File: src/rtl/multicycle_ctrl.sv
// Control FSM for a multi-cycle MIPS-subset datapath: sequences IF/ID/EXE/MEM/WB,
// decodes the opcode into datapath controls and counts retired instructions.
module multicycle_ctrl #(
  parameter logic [5:0] OP_RTYPE = 6'b000000,
  parameter logic [5:0] OP_ADDI  = 6'b001000,
  parameter logic [5:0] OP_ORI   = 6'b001101,
  parameter logic [5:0] OP_LW    = 6'b100011,
  parameter logic [5:0] OP_SW    = 6'b101011,
  parameter logic [5:0] OP_BEQ   = 6'b000100,
  parameter logic [5:0] OP_J     = 6'b000010,
  parameter logic [5:0] OP_HALT  = 6'b111111,
  parameter int         CNT_W    = 32
) (
  input  logic             clk,
  input  logic             Reset,
  input  logic [5:0]       opcode,
  input  logic             zero,
  output logic             pc_wre,
  output logic             ir_wre,
  output logic             reg_wre,
  output logic             mem_rd,
  output logic             mem_wr,
  output logic             alu_src_b,
  output logic             ext_sel,
  output logic             reg_dst,
  output logic             wb_sel,
  output logic [1:0]       pc_src,
  output logic [1:0]       alu_op,
  output logic [2:0]       state,
  output logic             halted,
  output logic [CNT_W-1:0] instr_cnt
);

  typedef enum logic [2:0] {
    S_IF   = 3'd0,
    S_ID   = 3'd1,
    S_EXE  = 3'd2,
    S_MEM  = 3'd3,
    S_WB   = 3'd4,
    S_HALT = 3'd5
  } state_t;

  state_t           state_q, state_d;
  logic [CNT_W-1:0] cnt_q, cnt_d;

  logic is_r, is_addi, is_ori, is_lw, is_sw, is_beq, is_j, is_halt, is_unknown;

  always_comb begin
    is_r       = (opcode == OP_RTYPE);
    is_addi    = (opcode == OP_ADDI);
    is_ori     = (opcode == OP_ORI);
    is_lw      = (opcode == OP_LW);
    is_sw      = (opcode == OP_SW);
    is_beq     = (opcode == OP_BEQ);
    is_j       = (opcode == OP_J);
    is_halt    = (opcode == OP_HALT);
    is_unknown = !(is_r || is_addi || is_ori || is_lw || is_sw || is_beq || is_j || is_halt);
  end

  always_comb begin
    state_d = state_q;
    case (state_q)
      S_IF: state_d = S_ID;
      S_ID: begin
        if (is_j || is_unknown) begin
          state_d = S_IF;
        end else if (is_halt) begin
          state_d = S_HALT;
        end else begin
          state_d = S_EXE;
        end
      end
      S_EXE: begin
        if (is_lw || is_sw) begin
          state_d = S_MEM;
        end else if (is_r || is_addi || is_ori) begin
          state_d = S_WB;
        end else begin
          state_d = S_IF;
        end
      end
      S_MEM: begin
        if (is_lw) begin
          state_d = S_WB;
        end else begin
          state_d = S_IF;
        end
      end
      S_WB:   state_d = S_IF;
      S_HALT: state_d = S_HALT;
      default: state_d = S_IF;
    endcase
  end

  // Enables depend on state; the opcode only picks which instruction ends where.
  always_comb begin
    pc_wre  = 1'b0;
    ir_wre  = 1'b0;
    reg_wre = 1'b0;
    mem_rd  = 1'b0;
    mem_wr  = 1'b0;
    case (state_q)
      S_IF:  ir_wre = 1'b1;
      S_ID:  pc_wre = is_j || is_unknown;
      S_EXE: pc_wre = is_beq;
      S_MEM: begin
        mem_rd = is_lw;
        mem_wr = is_sw;
        pc_wre = is_sw;
      end
      S_WB: begin
        reg_wre = 1'b1;
        pc_wre  = is_r || is_addi || is_ori || is_lw;
      end
      default: pc_wre = 1'b0;
    endcase
    if (Reset) begin
      pc_wre  = 1'b0;
      ir_wre  = 1'b0;
      reg_wre = 1'b0;
      mem_rd  = 1'b0;
      mem_wr  = 1'b0;
    end else begin
      pc_wre = pc_wre;
    end
  end

  always_comb begin
    alu_src_b = is_addi || is_ori || is_lw || is_sw;
    ext_sel   = !is_ori;
    reg_dst   = is_r;
    wb_sel    = is_lw;
    if (is_r) begin
      alu_op = 2'b10;
    end else if (is_ori) begin
      alu_op = 2'b11;
    end else if (is_beq) begin
      alu_op = 2'b01;
    end else begin
      alu_op = 2'b00;
    end
    if (is_j) begin
      pc_src = 2'b10;
    end else if (is_beq && zero) begin
      pc_src = 2'b01;
    end else begin
      pc_src = 2'b00;
    end
  end

  always_comb begin
    if (pc_wre) begin
      cnt_d = cnt_q + {{(CNT_W-1){1'b0}}, 1'b1};
    end else begin
      cnt_d = cnt_q;
    end
  end

  always_ff @(posedge clk) begin
    if (Reset) begin
      state_q <= S_IF;
      cnt_q   <= {CNT_W{1'b0}};
    end else begin
      state_q <= state_d;
      cnt_q   <= cnt_d;
    end
  end

  assign state     = state_q;
  assign halted    = (state_q == S_HALT);
  assign instr_cnt = cnt_q;

endmodule
File: config.mk
export PLATFORM = asap7
export DESIGN_NAME = multicycle_ctrl
export DESIGN_NICKNAME = d
export VERILOG_FILES = /design/src/rtl/multicycle_ctrl.sv
export SDC_FILE = /design/constraint.sdc
export NUM_CORES = 1
export LEC_CHECK = 0
export BUFFER_PORTS_ARGS = -buffer_cell BUFx2_ASAP7_75t_R
export CORE_ASPECT_RATIO = 0.75
export CORE_MARGIN = 1
export CORE_UTILIZATION = 30
export CORNER = TC
export DETAILED_ROUTE_END_ITERATION = 16
export PLACE_DENSITY = 0.58
export SLEW_MARGIN = 25
export SYNTH_ARGS = -nofsm -noshare
export SYNTH_HDL_FRONTEND = slang
export SYNTH_SLANG_ARGS = --single-unit
File: constraint.sdc
# times in ps, capacitances in fF
create_clock -name clk -period 390 [get_ports clk]
set_input_delay 39 -clock clk [delete_from_list [all_inputs] [get_ports clk]]
set_output_delay 39 -clock clk [all_outputs]
set_load 5 [all_outputs]
## After elaboration in Yosys (flattened, before gate mapping)

Index checks and enable logic that the tools add are counted.

- Output and inout bits: 49
- Flip-flop bits (word level): 35
- Input bits: 9

- Reduce and logical (&&, ||, !) cells: 17
- Add/sub/neg operators: 1
- Eq/ne operators: 12
- Muxes and demuxes: 21

Operators with widths:

| cell | count |
|---|---|
| $add 32x1->32 const B | 1 |
| $eq 6x6->1 const B | 3 |
| $mux 3 | 5 |
| $pmux 3 s5 | 1 |
| $eq 6x4->1 const B | 2 |
| $logic_or 1x1->1 | 12 |
| $mux 1 | 11 |
| $eq 3x2->1 const B | 2 |
| $eq 3x3->1 const B | 2 |
| $eq 6x2->1 const B | 1 |
| $eq 6x3->1 const B | 1 |
| $logic_not 6->1 | 1 |
| $mux 2 | 3 |
| $pmux 1 s4 | 1 |
| $eq 3x1->1 const B | 1 |
| $logic_not 3->1 | 1 |
| $logic_not 1->1 | 2 |
| $logic_and 1x1->1 | 1 |

## Longest topological paths before layout

Gate-level depths: netlist of run 1.

- Word-level depth: 12
- Depth in mapped cells: 9
- Gate-level depth less buffers: 7

## Least setup slack after synthesis of run 1

Ideal clock, no wire load.

- Path kind: register -> register
- From: register cnt_q[2], in the netlist instr_cnt[2]
- To: register cnt_q[31], in the netlist instr_cnt[31]
- Setup time: 7.7 ps
- Data arrival time: 359.3 ps
- Path buffers: 1
- Cell stages (with the launch flop): 9
- Slack: 23.0 ps
- Clock period less this slack: 367.0 ps
- Data required time: 382.3 ps
- Cell sequence: DFFHQNx1 -> OR5x1 -> OR4x1 -> OR5x1 -> BUFx6f -> OR4x1 -> AO21x2 -> NAND3x1 -> OAI21x1

- Word-level cells in the longest chain between the ends: 1

RTL lines:

| element | RTL line | RTL |
|---|---|---|
| from (decl) | 44 | `logic [CNT_W-1:0] cnt_q, cnt_d;` |
| from (signal assigned) | 162 | `cnt_q <= {CNT_W{1'b0}};` |
| from (signal assigned) | 165 | `cnt_q <= cnt_d;` |
| $add 32x1->32 | 153 | `cnt_d = cnt_q + {{(CNT_W-1){1'b0}}, 1'b1};` |

No other way between the ends.
A chain may end at the register's enable or synchronous reset.

## Worst setup path after layout of run 1

- From: register state_q[2], in the netlist state[2]
- To: output pc_wre

- Word-level cells in the longest chain between the ends: 3
- Elaborated cells on any way between the ends: 6
- Classes of those cells: eq/ne (4); mux (2)

RTL lines:

| element | RTL line | RTL |
|---|---|---|
| from (decl) | 43 | `state_t state_q, state_d;` |
| from (signal assigned) | 164 | `state_q <= state_d;` |
| $eq 3x3->1, or another cell as far along | 102 | `case (state_q)` |
| $pmux 1 s4 * | 102 |  |
| $mux 1 * | 117 | `if (Reset) begin` |
| to (decl) | 18 | `output logic pc_wre,` |

Mark *: on every way between the ends. The rest lies on a longest branch, timed or not.

==> results.json, run 1 <==
{
  "status": "completed",
  "postCtsSetupBuffers": 0,
  "drt_first_iter_violations": 42,
  "routed_wl_um": 707,
  "cts-resized-gates": 0,
  "crit_path_end_kind": "output port",
  "cp.arrival_ps": 332,
  "cts_sinks": 35,
  "cp_cell_sequence": "INVx1 > OA33x2 > AO21x2 > BUFx6f > NAND2x1 > AND2x2 > BUFx2",
  "hold_violations": 0,
  "final_antenna_net_count": 0,
  "stdcell_area_sq_um": 39.7,
  "reg2reg_depth": 6,
  "grt_pass1_wl_um": 1140,
  "yosysTopAreaCellShare": 0.312,
  "rows": 33,
  "drt-wirelength-per-cell_um": 1.71,
  "relSlewSlack": 0.706,
  "dpl_cell_area_sq_um": 38.9,
  "cp.required_ps": 351,
  "synth_comb_area_leader": "simple AND/OR/NAND/NOR gates",
  "path_class": "reg -> out",
  "io_pins": 58,
  "cp.depth": 7,
  "synth_seq_area_share": 0.312,
  "critPathSlowestCell": "DFFHQNx1",
  "grt_setup_unrepaired": "false",
  "synthesis.area_per_instance_sq_um": 0.115,
  "numCtsBuffers": 5,
  "ir_drop_mv": 1.36,
  "fin_ws_ps": 18.8,
  "synth_cell_types": 28,
  "clk_latency_ps": 56,
  "synthAdderAreaFrac": 0,
  "cts.htree.levels": 2,
  "n_antenna_cell": 0,
  "final_cell_mix": "BUFx2 (58), INVx1 (44), DFFHQNx1 (35)",
  "hp-class": "in -> reg",
  "dieArea_sq_um": 155,
  "cts_buffer_depth": 2,
  "drive_gt1_frac": 0.386,
  "tns_ps": 0,
  "first_global_vias": 2515,
  "gp_congestion": 0.568,
  "drv_cap": 0,
  "vias_per_cell": 6.68,
  "drc": 0,
  "min_path_cells": 2,
  "synth_area_leader_cell": "DFFHQNx1",
  "cts_tree": "done",
  "syn_nets": 293,
  "final.period_utilization": 0.952,
  "synth-simple-area-share": 0.336,
  "die_w_um": 14.1,
  "clkTransAtPathRegs_ps": 21,
  "area_growth_syn_to_layout_pct": 21.4,
  "reg2reg_from": "instr_cnt[3]$_SDFFE_PP0P_",
  "netlist_area_sq_um": 32.7,
  "reg2reg_slack_ps": 21,
  "initial_core_util": 0.306,
  "final_max_slew_viol_count": 0,
  "yosys_register_bits": 35,
  "min_to": "instr_cnt[7]$_SDFFE_PP0P_",
  "setup_viol": 0,
  "dr.pass1.iters": 4,
  "final_common_cell": "BUFx2",
  "startpoint": "state[2]$_SDFF_PP0_",
  "vias": 2758,
  "max_freq_mhz": 2690,
  "critPathMaxStageDelay_ps": 73,
  "core-area_sq_um": 107,
  "netlist_instances": 284,
  "hold-worst-slack_ps": 18.3,
  "synth-xor-area-share": 0.0491,
  "worst-path-buf-inv": 3,
  "place_ws_ps": 26.1,
  "worst_pin_slew_ps": 94.0,
  "dieHeight_um": 11.0,
  "cp_top_family": "buffers and inverters",
  "dp_hpwl_um": 538,
  "synth_compound_area_frac": 0.200,
  "yosys_warnings": 1,
  "grt_max_degree": 19,
  "total_leakage_power_nw": 39.8,
  "power_mw": 0.209,
  "numPortBuffers": 57,
  "fill_cells": 539,
  "overflow": 0,
  "hold_buffers": 0,
  "skew_ps": 2.68,
  "startpoint_type": "register",
  "cts_root_buffer": "BUFx4",
  "fin_nets": 355,
  "globalRouteTotalUtil": 0.0556,
  "synthTopCellsByArea": "DFFHQNx1 (31%), OR3x1 (7.2%), AO21x1 (5.9%)",
  "worstHoldStart": "Reset",
  "power_density_nw_per_um2": 5260,
  "worstReg2RegEnd": "instr_cnt[29]$_SDFFE_PP0P_",
  "period_needed_ps": 371,
  "worstPathMaxFanout": 15
}
==> state kept, by name (all words and copies together) (netlist names) <==
register,count
state,3
instr_cnt,32
==> layout make-up <==
| type | count | area (sq um) | share of cell area |
|---|---|---|---|
| inverter | 44 | 1.92 | 0.0485 |
| clock buffer | 8 | 0.816 | 0.0206 |
| timing repair buffer | 73 | 5.67 | 0.143 |
| sequential | 35 | 10.2 | 0.257 |
| multi-input combinational | 187 | 19.1 | 0.482 |
| tap | 66 | 1.92 | 0.0485 |
==> power by group <==
group / internal, mW / leakage [nW] / switching, mW
clock network: 0.0350 / 0.938 / 0.0365
registers: 0.107 / 7.67 / 0.00117
logic: 0.0111 / 31.1 / 0.0180
total: 0.153 / 39.8 / 0.0557
==> through the flow <==
stage | cells | util
6_report | 413 | 0.372
4_1_cts | 413 | 0.372
3_3_place_gp | 405 | 0.364
3_5_place_dp | 405 | 0.364
5_1_grt | 413 | 0.372
2_1_floorplan | 284 | -
==> layer usage <==
layer / wire length [um] / share of wire / global-route usage / vias up
M2: 296 / 0.42 / 0.137 / 1429
M7: 0 / 0 / 0 / -
M6: 0 / 0 / 0 / 0
M5: 32 / 0.045 / 0.0175 / 0
M1: - / - / - / 1092
M3: 300 / 0.42 / 0.0939 / 191
M4: 77 / 0.11 / 0.0257 / 46
==> worst max-delay path by stage <==
| stage | endpoint | slack (ps) |
|---|---|---|
| 6_report | pc_wre | 19 |
| 5_1_grt | pc_wre | 7 |
| 4_1_cts | pc_wre | 19 |
| 3_5_place_dp | instr_cnt[20]$_SDFFE_PP0P_ | 26 |
| 3_3_place_gp | instr_cnt[20]$_SDFFE_PP0P_ | 27 |
| 2_1_floorplan | instr_cnt[31]$_SDFFE_PP0P_ | 23 |
==> cell families after synthesis <==
logic type,Yosys count
xor gates and xnor gates,10
and+or+nand+nor,116
AOI/OAI and AO/OA,61
buffers and inverters,62
DFF,35
==> synthesized netlist by cell type <==
cell / number
AO21x2: 2
AOI21x1: 9
OA211x2: 8
OR3x1: 27
OA21x2: 7
AND4x1: 6
AOI22x1: 1
NOR3x1: 1
OAI22x1: 1
AND2x2: 14
INVx1: 44
OA33x2: 1
XNOR2x2: 9
DFFHQNx1: 35
NOR2x1: 10
OR2x2: 10
AO31x2: 1
OAI21x1: 9
NAND2x1: 11
BUFx2: 15
OR4x1: 15
NAND3x1: 4
AO21x1: 22
OR5x1: 6
BUFx3: 2
BUFx6f: 1
XOR2x2: 1
AND3x1: 12
==> worst reg2reg max path, stage delays in order (launching register included) <==
cell and delay [ps]:
DFFHQNx1 65, OR5x1 56, OR4x1 42, OR5x1 81, OR5x1 64, OA211x2 35, AO21x1 23
Power figures use the tool's default switching activity.
==> run 2, diff against run 1 <==
--- a/constraint.sdc
+++ b/constraint.sdc
@@ -4,2 +4,2 @@
 set_output_delay 39 -clock clk [all_outputs]
-set_load 5 [all_outputs]
+set_load 0.5 [all_outputs]
==> run 2 against run 1 <==
Combinational power fell by 8.6%; largest cell class unchanged; utilization fell by 0.082 points; clock power fell by 17%; cell count fell by 0.24%; highest routed layer unchanged; critical endpoint unchanged.
==> results.json, run 2 (synthesis gave the netlist of run 1 again) <==
{
  "dr.pass1.iters": 3,
  "cts.htree.levels": 2,
  "numCtsBuffers": 5,
  "rows": 33,
  "drv_cap": 0,
  "postCtsSetupBuffers": 0,
  "reg2reg_from": "instr_cnt[11]$_SDFFE_PP0P_",
  "reg2reg_slack_ps": 26,
  "core-area_sq_um": 107,
  "vias": 2682,
  "initial_core_util": 0.306,
  "globalRouteTotalUtil": 0.0558,
  "critPathSlowestCell": "DFFHQNx1",
  "power_density_nw_per_um2": 4900,
  "drt_first_iter_violations": 39,
  "grt_setup_unrepaired": "false",
  "cts_tree": "done",
  "final.period_utilization": 0.948,
  "final_antenna_net_count": 0,
  "hold_buffers": 0,
  "cts_buffer_depth": 2,
  "drive_gt1_frac": 0.387,
  "cp.required_ps": 351,
  "clkTransAtPathRegs_ps": 21,
  "reg2reg_depth": 6,
  "final_common_cell": "BUFx2",
  "period_needed_ps": 370,
  "cts_sinks": 35,
  "cp_cell_sequence": "INVx1 > OR3x1 > NOR2x1 > AOI21x1 > BUFx3 > NAND2x2 > AND2x2 > BUFx2",
  "path_class": "reg -> out",
  "multiInputGateArea_sq_um": 19.2,
  "die_w_um": 14.1,
  "dp_hpwl_um": 547,
  "worstReg2RegEnd": "instr_cnt[29]$_SDFFE_PP0P_",
  "min_path_cells": 2,
  "fin_nets": 356,
  "critPathMaxStageDelay_ps": 73,
  "status": "completed",
  "largest_reg_flops": 32,
  "dieArea_sq_um": 155,
  "cp.arrival_ps": 331,
  "io_pins": 58,
  "startpoint_type": "register",
  "gp_congestion": 0.570,
  "routed_wl_um": 704,
  "total_leakage_power_nw": 39.8,
  "crit_end": "pc_wre",
  "grt_max_degree": 25,
  "dieHeight_um": 11.0,
  "fill_cells": 563,
  "hp-class": "in -> reg",
  "cp_top_family": "simple AND/OR/NAND/NOR gates",
  "overflow": 0,
  "worst-path-buf-inv": 3,
  "final_cell_mix": "BUFx2 (58), INVx1 (44), DFFHQNx1 (35)",
  "first_global_vias": 2526,
  "n_antenna_cell": 0,
  "numPortBuffers": 57,
  "drt-wirelength-per-cell_um": 1.71,
  "crit_path_end_kind": "output port",
  "cts_root_buffer": "BUFx4",
  "power_mw": 0.194,
  "max_freq_mhz": 2710,
  "worstPathMaxFanout": 8,
  "dp_cells": 406,
  "vias_per_cell": 6.51,
  "skew_ps": 2.89,
  "worst_pin_slew_ps": 74.1,
  "cp.depth": 8,
  "final_max_slew_viol_count": 0,
  "startpoint": "state[2]$_SDFF_PP0_",
  "relSlewSlack": 0.768,
  "grt_pass1_wl_um": 1130,
  "ir_drop_mv": 1.31,
  "setup_viol": 0,
  "clk_latency_ps": 56,
  "seqCellArea_sq_um": 10.2,
  "hold_violations": 0,
  "utilization": 0.371,
  "drc": 0,
  "fin_cells": 412,
  "tns_ps": 0,
  "area_growth_syn_to_layout_pct": 21.1
}
## run 2: changes by cell type in the layout (fill, tap and decap cells not counted), sizes merged
cell and change:
BUF -1
## run 2: repair_timing
action / CTS / global route
resized for setup: 1 / 0
endpoints found under the setup margin: 1 / 0
hold endpoints to repair: 0 / 0
## run 2: final cells by class
cell class,instances,share of cell area
clock buffers,6,0.0147
inverters,44,0.0486
multi-input cells,187,0.485
flip-flops and latches,35,0.258
well taps,66,0.0486
repair buffers,74,0.145
## run 2: worst min path at each step
stage | startpoint | endpoint | slack [ps]
after CTS | Reset | instr_cnt[18]$_SDFFE_PP0P_ | 20
after floorplan | instr_cnt[31]$_SDFFE_PP0P_ | instr_cnt[31]$_SDFFE_PP0P_ | 59
after detailed placement | instr_cnt[31]$_SDFFE_PP0P_ | instr_cnt[31]$_SDFFE_PP0P_ | 60
after global routing | Reset | instr_cnt[18]$_SDFFE_PP0P_ | 21
final | Reset | instr_cnt[23]$_SDFFE_PP0P_ | 19
after global placement | instr_cnt[31]$_SDFFE_PP0P_ | instr_cnt[31]$_SDFFE_PP0P_ | 60
## run 2: report_power, final
group / total, mW / switching [mW] / internal [mW] / leakage (nW)
sequential: 0.108 / 0.00115 / 0.107 / 7.67
combinational: 0.0266 / 0.0154 / 0.0111 / 31.4
clock: 0.0591 / 0.0333 / 0.0258 / 0.665
## run 2: routing by layer
layer / global-route usage / routed length (um) / vias to the layer above / share of wire
M2: 0.135 / 313 / 1396 / 0.44
M1: - / - / 1092 / -
M5: 0.0186 / 34 / 0 / 0.048
M4: 0.0257 / 55 / 48 / 0.078
M3: 0.0955 / 301 / 146 / 0.43
M7: 0 / 0 / - / 0
M6: 0 / 0 / 0 / 0
## run 2: metrics by stage
step                hold WS [ps]  setup WS (ps)  area [sq um]
CTS                         19.9           19.0          39.6
detailed placement          60.1           25.0          39.0
global route                20.6           6.46          39.6
finish                      19.0           20.4          39.6
floorplan                   59.0           24.2          32.7
global placement            59.9           28.6          39.0
## run 2: worst reg2reg max path, stage by stage, from the launching register on
cell and delay (ps):
DFFHQNx1 60, OR5x1 55, OR4x1 54, OR5x1 76, OR5x1 59, OA211x2 35, AO21x1 22
==> run 3, diff against run 2 <==
Settings changed: REMOVE_ABC_BUFFERS set to 1.
==> run 3 against run 2 <==
Combinational power is 6% lower; global-route usage is 0.086 points lower; first-iteration DRC count is 21% higher; total power is 16% higher; critical path type is now reg -> reg; cell count is 0.73% lower; critical path depth is 2 lower.
==> results.json, run 3 (synthesis gave the netlist of run 1 again) <==
{
  "cp.arrival_ps": 428,
  "hold_violations": 0,
  "worstReg2RegEnd": "instr_cnt[29]$_SDFFE_PP0P_",
  "area_growth_syn_to_layout_pct": 21.1,
  "path_class": "reg -> reg",
  "drt-wirelength-per-cell_um": 1.72,
  "m3_length_um": 317,
  "worstPathMaxFanout": 14,
  "rows": 33,
  "core-area_sq_um": 107,
  "place_ws_ps": 19.6,
  "relSlewSlack": 0.685,
  "initial_core_util": 0.306,
  "critPathSlowestCell": "OR5x1",
  "ir_drop_mv": 1.78,
  "drc": 0,
  "fill_cells": 553,
  "wirelength_m2_um": 295,
  "hold_buffers": 0,
  "total_leakage_power_nw": 39.6,
  "final_antenna_net_count": 0,
  "startpoint_type": "register",
  "gp_congestion": 0.525,
  "grt_max_degree": 25,
  "period_needed_ps": 376,
  "worstHoldStart": "Reset",
  "vias_per_cell": 6.73,
  "power_mw": 0.225,
  "reg2reg_from": "instr_cnt[8]$_SDFFE_PP0P_",
  "drv_cap": 0,
  "final.period_utilization": 0.965,
  "critPathMaxStageDelay_ps": 88,
  "clkTransAtPathRegs_ps": 23,
  "crit_end": "instr_cnt[29]$_SDFFE_PP0P_",
  "final_cell_mix": "BUFx2 (57), INVx1 (44), DFFHQNx1 (35)",
  "cts_buffer_depth": 2,
  "drive_gt1_frac": 0.379,
  "vias": 2752,
  "final_common_cell": "BUFx2",
  "numPortBuffers": 57,
  "dp_hpwl_um": 539,
  "wl_m4_um": 68,
  "die_w_um": 14.1,
  "overflow": 0,
  "cts_tree": "done",
  "routed_wl_um": 705,
  "cts_sinks": 35,
  "postCtsSetupBuffers": 0,
  "crit_path_end_kind": "register",
  "reg2reg_slack_ps": 14,
  "dr.pass1.iters": 4,
  "fin_ws_ps": 13.7,
  "io_pins": 58,
  "startpoint": "instr_cnt[8]$_SDFFE_PP0P_",
  "status": "completed",
  "clk_latency_ps": 55,
  "setup_viol": 0,
  "final_max_slew_viol_count": 0,
  "cp.required_ps": 441,
  "fin_cells": 409,
  "cp_cell_sequence": "OR5x1 > OR4x1 > OR5x1 > OR5x1 > OA211x2 > AO21x1",
  "first_global_vias": 2496,
  "hp-class": "in -> reg",
  "reg2reg_depth": 6,
  "dp_cells": 401,
  "largest_reg_flops": 32,
  "power_density_nw_per_um2": 5680,
  "cts.htree.levels": 2,
  "max_freq_mhz": 2660,
  "cts-resized-gates": 0,
  "drt_first_iter_violations": 47,
  "cpMostUsedCell": "OR5x1",
  "grt_pass1_wl_um": 1120,
  "worst_pin_slew_ps": 101,
  "grt_setup_unrepaired": "false",
  "globalRouteTotalUtil": 0.0549,
  "cts_root_buffer": "BUFx4",
  "dieHeight_um": 11.0,
  "tns_ps": 0,
  "skew_ps": 3.39,
  "n_antenna_cell": 0,
  "numCtsBuffers": 5,
  "fin_nets": 351,
  "dieArea_sq_um": 155
}
==> run 3: cell type report <==
class                           count  area, sq um  share of cell area
Multi-Input combinational cell    187         19.1               0.484
Sequential cell                    35         10.2               0.258
Tap cell                           66         1.92              0.0486
Timing Repair Buffer               69         5.26               0.133
Clock buffer                        8         1.12              0.0284
Inverter                           44         1.92              0.0486
==> run 3: how the worst min path moves through the flow <==
stage                                  to  slack [ps]  depth (start not counted)
4_1_cts        instr_cnt[18]$_SDFFE_PP0P_          19                          2
2_1_floorplan  instr_cnt[18]$_SDFFE_PP0P_          34                          1
3_3_place_gp   instr_cnt[31]$_SDFFE_PP0P_          60                          2
6_report       instr_cnt[18]$_SDFFE_PP0P_          20                          2
5_1_grt        instr_cnt[18]$_SDFFE_PP0P_          21                          2
3_5_place_dp   instr_cnt[31]$_SDFFE_PP0P_          61                          2
==> run 3: stage by stage <==
stage / hold WS [ps] / util / instance area (sq um)
finish: 20.1 / 0.371 / 39.6
global route: 21.2 / 0.371 / 39.6
CTS: 19.2 / 0.371 / 39.6
detailed placement: 60.7 / 0.360 / 38.5
global placement: 60.5 / 0.360 / 38.5
floorplan: 33.7 / - / 31.3
==> run 3: worst max-delay path: cells and delay by family, from the launching register on <==
family             cells  cell delay, ps
DFF                    1              66
AOI/OAI and AO/OA      2              58
and+or+nand+nor        4             245
==> run 3: power breakdown <==
group | internal [mW] | switching (mW)
Combinational | 0.00998 | 0.0149
Sequential | 0.107 | 0.00124
Clock | 0.0552 | 0.0365
==> run 3: routing by layer <==
metal	GRT usage	share of wire	vias to the layer above
M7	0	0	-
M6	0	0	0
M5	0.0154	0.033	0
M4	0.0224	0.096	34
M3	0.103	0.45	159
M2	0.128	0.42	1475
M1	-	-	1084
